==> src/rtl/display_source_switcher.sv <==
`default_nettype none
// ============================================================================
// display_source_switcher
//   Debounced push-button cycling of display sources. Switches happen only at
//   frame boundaries, and the colour mux is latency-matched to the sources.
// Revision: 1.0
// ============================================================================

module display_source_switcher #(
  parameter int NUM_SRC         = 3,
  parameter int ADDR_W          = 20,
  parameter int COLOR_W         = 3,
  parameter int READ_LAT        = 1,
  parameter int DEBOUNCE_CYCLES = 65536
) (
  input  logic                       sysclk,
  input  logic                       reset,
  input  logic                       change_button,
  input  logic                       frame_start,
  input  logic [ADDR_W-1:0]          display_addr,
  input  logic [NUM_SRC*COLOR_W-1:0] src_color,
  output logic [ADDR_W-1:0]          src_addr,
  output logic [NUM_SRC-1:0]         src_sel,
  output logic [COLOR_W-1:0]         display_color,
  output logic                       switch_pending
);

  localparam int SEL_W = $clog2(NUM_SRC);
  localparam int CNT_W = $clog2(DEBOUNCE_CYCLES);
  localparam logic [CNT_W-1:0] CNT_LAST = CNT_W'(DEBOUNCE_CYCLES - 1);
  localparam logic [SEL_W-1:0] SEL_LAST = SEL_W'(NUM_SRC - 1);

  typedef enum logic [1:0] {
    ST_IDLE         = 2'd0,
    ST_PRESS_WAIT   = 2'd1,
    ST_HELD         = 2'd2,
    ST_RELEASE_WAIT = 2'd3
  } db_state_t;

  logic [1:0]         sync_q, sync_d;
  db_state_t          state_q, state_d;
  logic [CNT_W-1:0]   cnt_q, cnt_d;
  logic               press_evt;
  logic [SEL_W-1:0]   active_src_q, active_src_d;
  logic               pending_q, pending_d;
  logic [ADDR_W-1:0]  src_addr_q, src_addr_d;
  logic [NUM_SRC-1:0] src_sel_q, src_sel_d;
  logic [COLOR_W-1:0] display_color_q, display_color_d;
  logic [SEL_W-1:0]   sel_pipe_q [READ_LAT+1];
  logic [SEL_W-1:0]   sel_pipe_d [READ_LAT+1];
  logic               btn;

  assign btn    = sync_q[1];
  assign sync_d = {sync_q[0], change_button};

  // Debounce: the counter holds the number of consecutive matching levels
  // already observed, including the one that caused entry to the wait state.
  always_comb begin
    state_d   = state_q;
    cnt_d     = cnt_q;
    press_evt = 1'b0;
    case (state_q)
      ST_IDLE: begin
        cnt_d = '0;
        if (btn) begin
          state_d = ST_PRESS_WAIT;
          cnt_d   = CNT_W'(1);
        end
      end
      ST_PRESS_WAIT: begin
        if (!btn) begin
          state_d = ST_IDLE;
          cnt_d   = '0;
        end else if (cnt_q == CNT_LAST) begin
          state_d   = ST_HELD;
          cnt_d     = '0;
          press_evt = 1'b1;
        end else begin
          cnt_d = cnt_q + CNT_W'(1);
        end
      end
      ST_HELD: begin
        cnt_d = '0;
        if (!btn) begin
          state_d = ST_RELEASE_WAIT;
          cnt_d   = CNT_W'(1);
        end
      end
      ST_RELEASE_WAIT: begin
        if (btn) begin
          state_d = ST_HELD;
          cnt_d   = '0;
        end else if (cnt_q == CNT_LAST) begin
          state_d = ST_IDLE;
          cnt_d   = '0;
        end else begin
          cnt_d = cnt_q + CNT_W'(1);
        end
      end
      default: begin
        state_d = ST_IDLE;
        cnt_d   = '0;
      end
    endcase
  end

  // A press that lands while a switch is already pending is dropped.
  always_comb begin
    active_src_d = active_src_q;
    pending_d    = pending_q;
    if (frame_start && pending_q) begin
      active_src_d = (active_src_q == SEL_LAST) ? '0 : active_src_q + SEL_W'(1);
      pending_d    = 1'b0;
    end else if (press_evt) begin
      pending_d = 1'b1;
    end
  end

  // Stage 0 of the select line is aligned with src_addr; the remaining
  // READ_LAT stages track the source read latency.
  always_comb begin
    src_addr_d = display_addr;
    for (int k = 0; k < NUM_SRC; k++) begin
      src_sel_d[k] = (active_src_q == SEL_W'(k));
    end
    sel_pipe_d[0] = active_src_q;
    for (int i = 1; i <= READ_LAT; i++) begin
      sel_pipe_d[i] = sel_pipe_q[i-1];
    end
    display_color_d = '0;
    for (int k = 0; k < NUM_SRC; k++) begin
      if (sel_pipe_q[READ_LAT] == SEL_W'(k)) begin
        display_color_d = src_color[k*COLOR_W +: COLOR_W];
      end
    end
  end

  always_ff @(posedge sysclk) begin
    if (reset) begin
      sync_q          <= '0;
      state_q         <= ST_IDLE;
      cnt_q           <= '0;
      active_src_q    <= '0;
      pending_q       <= 1'b0;
      src_addr_q      <= '0;
      src_sel_q       <= NUM_SRC'(1);
      display_color_q <= '0;
      for (int i = 0; i <= READ_LAT; i++) begin
        sel_pipe_q[i] <= '0;
      end
    end else begin
      sync_q          <= sync_d;
      state_q         <= state_d;
      cnt_q           <= cnt_d;
      active_src_q    <= active_src_d;
      pending_q       <= pending_d;
      src_addr_q      <= src_addr_d;
      src_sel_q       <= src_sel_d;
      display_color_q <= display_color_d;
      for (int i = 0; i <= READ_LAT; i++) begin
        sel_pipe_q[i] <= sel_pipe_d[i];
      end
    end
  end

  assign src_addr       = src_addr_q;
  assign src_sel        = src_sel_q;
  assign display_color  = display_color_q;
  assign switch_pending = pending_q;

endmodule

`default_nettype wire

==> config.mk <==
export PLATFORM = asap7
export DESIGN_NAME = display_source_switcher
export DESIGN_NICKNAME = d
export VERILOG_FILES = /design/src/rtl/display_source_switcher.sv
export SDC_FILE = /design/constraint.sdc
export NUM_CORES = 1
export LEC_CHECK = 0
export BUFFER_PORTS_ARGS = -buffer_cell BUFx2_ASAP7_75t_R
export CORE_UTILIZATION = 48
export CORNER = WC
export CTS_BUF_LIST = BUFx16f_ASAP7_75t_R
export CTS_CLUSTER_DIAMETER = 10
export CTS_CLUSTER_SIZE = 20
export DETAILED_ROUTE_END_ITERATION = 6
export HOLD_SLACK_MARGIN = 12.0
export MAX_ROUTING_LAYER = M5
export PLACE_DENSITY = 0.85
export SLEW_MARGIN = 15
export SYNTH_ARGS = -nofsm -noshare
export SYNTH_HDL_FRONTEND = slang
export SYNTH_SLANG_ARGS = --single-unit
==> constraint.sdc <==
# times in ps, capacitances in fF
create_clock -name sysclk -period 420 [get_ports sysclk]
set_clock_uncertainty 15 [all_clocks]
set_input_delay 63 -clock sysclk [delete_from_list [all_inputs] [get_ports sysclk]]
set_output_delay 63 -clock sysclk [all_outputs]
set_load 3 [all_outputs]
==> impl_metrics.csv, run 1 <==
group,metric,value,unit
setup_path,critical-path-top-delay-family,"simple AND/OR/NAND/NOR gates",
worst_hold_path,worstHoldPathType,"input pin to register",
setup_path,cp.required,455,ps
power,seqPwrFrac,48.0,%
clock_tree,clock_sinks,53,
power,pwr-share-comb,8.0,%
die,die-area,95.57,um^2
sta,slew-limit-headroom,66.92,%
synth,ys_seq_area_share,53.24,%
synth,synth_most_common_cell,"DFFHQNx1",
detailed_routing,first_pass_iters,3,
synth,synth_ff_type,"DFFHQNx1",
sta,worstMarginPinSlew,105.9,ps
power,p_switching,0.05585,mW
synth,avgSynthCellArea,0.1423,um^2
power,cellLeakagePower,450.9,nW
clock_tree,cts_tree,"done",
setup_path,cp.arrival,436,ps
setup_path,critPathSlowestCell,"OR4x1",
clock_tree,clk-insertion-delay-late,57,ps
setup_path,cp_cell_sequence,"OR4x1 > OR4x1 > OA211x2 > OR3x1",
sta,setup_viol,0,
clock_tree,path_clk_slew,19,ps
place,portBuffers,59,
die,die_w,9.776,um
cells_and_area,finalNetCount,300,
die,num_io_pins,60,
sta,final_hold_viol_count,0,
detailed_routing,via_count,1728,
clock_tree,clockBufferDepth,2,
synth,syn_nets,237,
setup_path,worstSetupStartpointType,"register",
synth,ys_seq_elements,53,
outcome,status,"complete, no violations",
grt,grt_pass1_vias,1745,
cells_and_area,drive_gt1_share,47.76,%
setup_path,cp_slowest_stage_delay,102,ps
place,place_inst,316,
synth,yosysWarnings,1,
power,p_per_area,7077,nW/um^2
power,vdd_ir_drop_max,0.003161,V
sta,rsz0062_at_grt,"false",
synth,yosysTopAreaCellShare,53.24,%
die,rows,28,
sta,fin_crit,401.9,ps
detailed_routing,avgViaCountPerCell,5.333,
clock_tree,cts-hold-fix-buffers,0,
die,fp.dieH,9.776,um
synth,syn_area,29.03,um^2
job,drv_cap,0,
die,initial_utilization,49.73,%
detailed_routing,m3_length,172,um
cells_and_area,final_area,36.39,um^2
cells_and_area,insertedDiodeCount,0,
setup_path,crit_top_cell,"OR4x1",
detailed_routing,wl_m4,31,um
detailed_routing,drt-total-wl,412,um
place,placed_area,34.26,um^2
grt,grt_max_degree,24,
synth,syn_inst,204,
grt,track_usage,7.413,%
cells_and_area,area_growth,25.36,%
clock_tree,cts_resized,0,
synth,synth_top_area_cell,"DFFHQNx1",
cells_and_area,stdcell_count,324,
power,internal_power,0.2013,mW
grt,grt_pass1_wl,710,um
sta,final.period_utilization,95.68,%
sta,fmax,2.488,GHz
power,swShare,21.69,%
detailed_routing,drc,0,
place,dp_hpwl,331.6,um
clock_tree,numCtsBuffers,5,
cells_and_area,fin_util,62.34,%
setup_path,worstPathMaxFanout,9,
grt,grt-ovfl-total,0,
cells_and_area,seq_area,15.45,um^2
clock_tree,post-cts-setup-buffers,0,
clock_tree,h-tree-depth,2,
die,fp.coreArea,58.38,um^2
synth,synth_common_cells,"53 x DFFHQNx1, 34 x AND2x2, 31 x INVx1, 11 x OR4x1",
power,clock_power_share,44.0,%
setup_path,end_kind,"register",
clock_tree,clock-root-buffer,"BUFx16f",
detailed_routing,wl_per_cell,1.272,um
setup_path,critPathKind,"register to register",
place,place_congestion,0.5362,
synth,synth.area.top_cells,"DFFHQNx1 53%, AND2x2 10%, INVx1 4.7%",
cells_and_area,multi_input_area,10.79,um^2
power,total_power,0.2576,mW
cells_and_area,nFillCells,278,
detailed_routing,wl_m2,175,um
sta,setup-tns-final,0,ps
detailed_routing,drtAntennaViolNets,0,
setup_path,path_buf_inv,0,
synth,ys_types,24,
sta,slew_violations,0,
synth,synth_async_sr_flop_share,0,%
detailed_routing,drtIter0Drc,21,
## layout make-up
class	instances	area share, %
multi-input cells	107	29.65
flip-flops and latches	53	42.47
clock buffers	5	4.407
clock inverters	3	1.442
inverters	31	3.726
well taps	56	4.487
repair buffers	69	13.82
## per-layer routing
layer | share of wire (%) | up-vias | GRT usage [%]
M1 | - | 771 | -
M2 | 42 | 838 | 12.46
M3 | 42 | 83 | 9.755
M4 | 7.5 | 36 | 2.262
M5 | 8.0 | 0 | 3.843
M6 | 0 | 0 | -
M7 | 0 | - | -
## cell usage in the layout (no fill, tap or decap)
cell type,count
OA21x2,3
AOI21x1,1
OA211x2,7
NOR3x1,2
BUFx2,69
AOI211x1,1
OR4x1,11
INVx5,1
NAND3x1,1
NOR2x1,8
AND2x2,34
BUFx16f,5
DFFHQNx1,53
XOR2x2,3
INVx1,31
CKINVDCx6p67,1
NAND2x1,4
OR5x1,1
XNOR2x2,1
OR3x1,4
INVx3,1
OR2x2,3
OAI21x1,8
AND3x1,7
AO21x1,5
AO22x1,3
## sequential cells by signal, summed over array words and instances (netlist names)
signal / cells
sync_q: 2
switch_pending: 1
active_src_q: 2
src_sel: 3
state_q: 2
sel_pipe_q: 4
src_addr: 20
cnt_q: 16
display_color: 3
## per-stage QoR
step                      worst slack, ps  hold slack [ps]
after floorplan                     5.736            56.70
after global placement              25.18            56.75
after detailed placement            21.65            57.86
after CTS                           18.42            20.39
after global routing                8.588            18.30
final                               18.12            20.58
## final timing paths
kind                    from     endpoint  slack [ps]  cells after the start
max                 cnt_q[3]   state_q[1]          18                      4
min          display_addr[3]  src_addr[3]          21                      2
max reg2reg         cnt_q[3]   state_q[1]          18                      4
min reg2reg        sync_q[0]    sync_q[1]          56                      1
## cell families (layout without fill, tap and decap cells)
| group | count (synthesis) | in the layout | share of synthesized area, % |
|---|---|---|---|
| compound gates | 28 | 28 | 10.95 |
| flops | 53 | 53 | 53.24 |
| xor+xnor | 4 | 4 | 2.210 |
| simple gates | 75 | 75 | 24.01 |
| buf+inv | 44 | 108 | 9.593 |
## power by group through the flow
stage | Clock [mW] | Combinational (mW) | Sequential, mW
after floorplan | 0 | 0.0127 | 0.127
after global placement | 0 | 0.0206 | 0.127
after detailed placement | 0 | 0.0208 | 0.127
after CTS | 0.115 | 0.0209 | 0.124
after global routing | 0.118 | 0.0216 | 0.124
final | 0.113 | 0.0206 | 0.124
No activity file was read; power rests on OpenSTA's default activity.
==> run 2: changes to the inputs <==
==> constraint.sdc (replaced) <==
# times in ps, capacitances in fF
create_clock -name sysclk -period 420 [get_ports sysclk]
set_clock_uncertainty 15 [all_clocks]
set_input_delay 84 -clock sysclk [delete_from_list [all_inputs] [get_ports sysclk]]
set_output_delay 84 -clock sysclk [all_outputs]
set_load 3 [all_outputs]
==> run 2 against run 1 <==
- register-to-register slack about the same
- cell area is the same
- wire length increased by 4.4%
- largest power group unchanged
- combinational power about the same
- maximum frequency up 0.36%
- worst setup slack better by 1.5 ps
==> impl_metrics.csv, run 2 (same netlist as run 1, synthesis figures left out) <==
group,metric,value,unit
sta,final_hold_viol_count,0,
cells_and_area,area_growth,25.36,%
sta,hold_ws,42.45,ps
sta,setup-tns-final,0,ps
cells_and_area,largest_reg_flops,20,
sta,fmax,2.497,GHz
setup_path,end_kind,"register",
die,rows,28,
clock_tree,numCtsBuffers,5,
cells_and_area,final_cell_mix,"70 x BUFx2, 53 x DFFHQNx1, 34 x AND2x2",
setup_path,cp.arrival,436,ps
cells_and_area,stdcell_count,325,
detailed_routing,avgViaCountPerCell,5.452,
die,initial_utilization,49.73,%
setup_path,cp_cell_sequence,"OR4x1 > OR4x1 > OA211x2 > OR3x1",
grt,grt-ovfl-total,0,
die,die-area,95.57,um^2
clock_tree,path_clk_slew,17,ps
clock_tree,post-cts-setup-buffers,0,
die,die_w,9.776,um
sta,slew-limit-headroom,65.48,%
detailed_routing,drtAntennaViolNets,0,
place,place_inst,317,
cells_and_area,finalNetCount,301,
place,place_congestion,0.5187,
detailed_routing,drc,0,
clock_tree,cts_tree,"done",
sta,setup_viol,0,
die,num_io_pins,60,
setup_path,cp_slowest_stage_delay,103,ps
grt,track_usage,7.678,%
sta,fin_crit,400.4,ps
setup_path,critPathKind,"register to register",
grt,grt_pass1_wl,744,um
detailed_routing,drtIter0Drc,43,
clock_tree,cts-hold-fix-buffers,0,
place,portBuffers,59,
detailed_routing,drt-total-wl,430,um
grt,grt_max_degree,24,
place,dp_hpwl,340.4,um
setup_path,path_buf_inv,0,
power,p_per_area,7276,nW/um^2
detailed_routing,first_pass_iters,3,
power,vdd_ir_drop_max,0.002626,V
detailed_routing,via_count,1772,
grt,grt_pass1_vias,1784,
setup_path,worstPathMaxFanout,9,
sta,final.period_utilization,95.34,%
setup_path,cp.required,456,ps
worst_hold_path,worstHoldPathType,"input pin to register",
cells_and_area,insertedDiodeCount,0,
sta,worstMarginPinSlew,110.5,ps
detailed_routing,wl_per_cell,1.323,um
clock_tree,clock-root-buffer,"BUFx16f",
sta,rsz0062_at_grt,"false",
clock_tree,h-tree-depth,2,
clock_tree,cts_resized,0,
cells_and_area,nFillCells,278,
outcome,status,"complete, no violations",
die,fp.dieH,9.776,um
power,cellLeakagePower,455.5,nW
die,fp.coreArea,58.38,um^2
setup_path,worstSetupStartpointType,"register",
power,total_power,0.2648,mW
cells_and_area,final_common_cell,"BUFx2",
sta,slew_violations,0,
clock_tree,clockBufferDepth,2,
setup_path,critical-path-top-delay-family,"simple AND/OR/NAND/NOR gates",
clock_tree,clk-insertion-delay-late,57,ps
clock_tree,clock_sinks,53,
setup_path,crit_top_cell,"OR4x1",
cells_and_area,drive_gt1_share,47.96,%
setup_path,critPathSlowestCell,"OR4x1",
job,drv_cap,0,
## run 2: changes by cell type in the layout (fill, tap and decap cells not counted)
cell	previous run	this run
BUFx2	69	70
INVx5	1	0
CKINVDCx6p67	1	0
INVx2	0	1
BUFx16f	5	6
## run 2: worst reg2reg max path, stage delays in order (launching register included)
cell and delay [ps]:
DFFHQNx1 83, OR4x1 82, OR4x1 104, OA211x2 70
OR3x1 42
## run 2: path summary, 6_finish.rpt
path                            slack [ps]             start  depth (start not counted)          endpoint
worst max-delay path                    20          cnt_q[3]                          4        state_q[1]
worst min-delay path                    42   display_addr[2]                          2       src_addr[2]
worst max register to register          20          cnt_q[3]                          4        state_q[1]
worst min register to register          59  sel_pipe_q[0][0]                          1  sel_pipe_q[0][2]
## run 2: final cells by class
cell class / instances / area (um^2) / area share, %
flip-flops and latches: 53 / 15.45 / 42.47
multi-input cells: 107 / 10.79 / 29.65
repair buffers: 70 / 5.103 / 14.02
clock buffers: 6 / 1.925 / 5.288
well taps: 56 / 1.633 / 4.487
inverters: 31 / 1.356 / 3.726
clock inverters: 2 / 0.1312 / 0.3606
## run 2: power by group
group	leakage (nW)	switching, mW	total (mW)	internal (mW)
Combinational	268	0.00922	0.0208	0.0113
Sequential	143	0.00175	0.124	0.122
Clock	44.2	0.0420	0.120	0.0781
## run 2: per-stage QoR
step / util (%) / setup slack (ps) / cell area [um^2]
final: 62.34 / 19.58 / 36.39
after global routing: 62.34 / 9.738 / 36.39
after CTS: 62.34 / 21.18 / 36.39
after detailed placement: 58.82 / 21.35 / 34.34
after global placement: 58.82 / 24.48 / 34.34
after floorplan: - / 5.736 / 29.03
## run 2: per-layer routing
layer / vias up / track usage, % / routed length [um]
M4: 35 / 2.388 / 29
M6: 0 / - / 0
M1: 773 / - / -
M3: 85 / 10.14 / 185
M5: 0 / 3.406 / 31
M7: - / - / 0
M2: 879 / 13.33 / 184
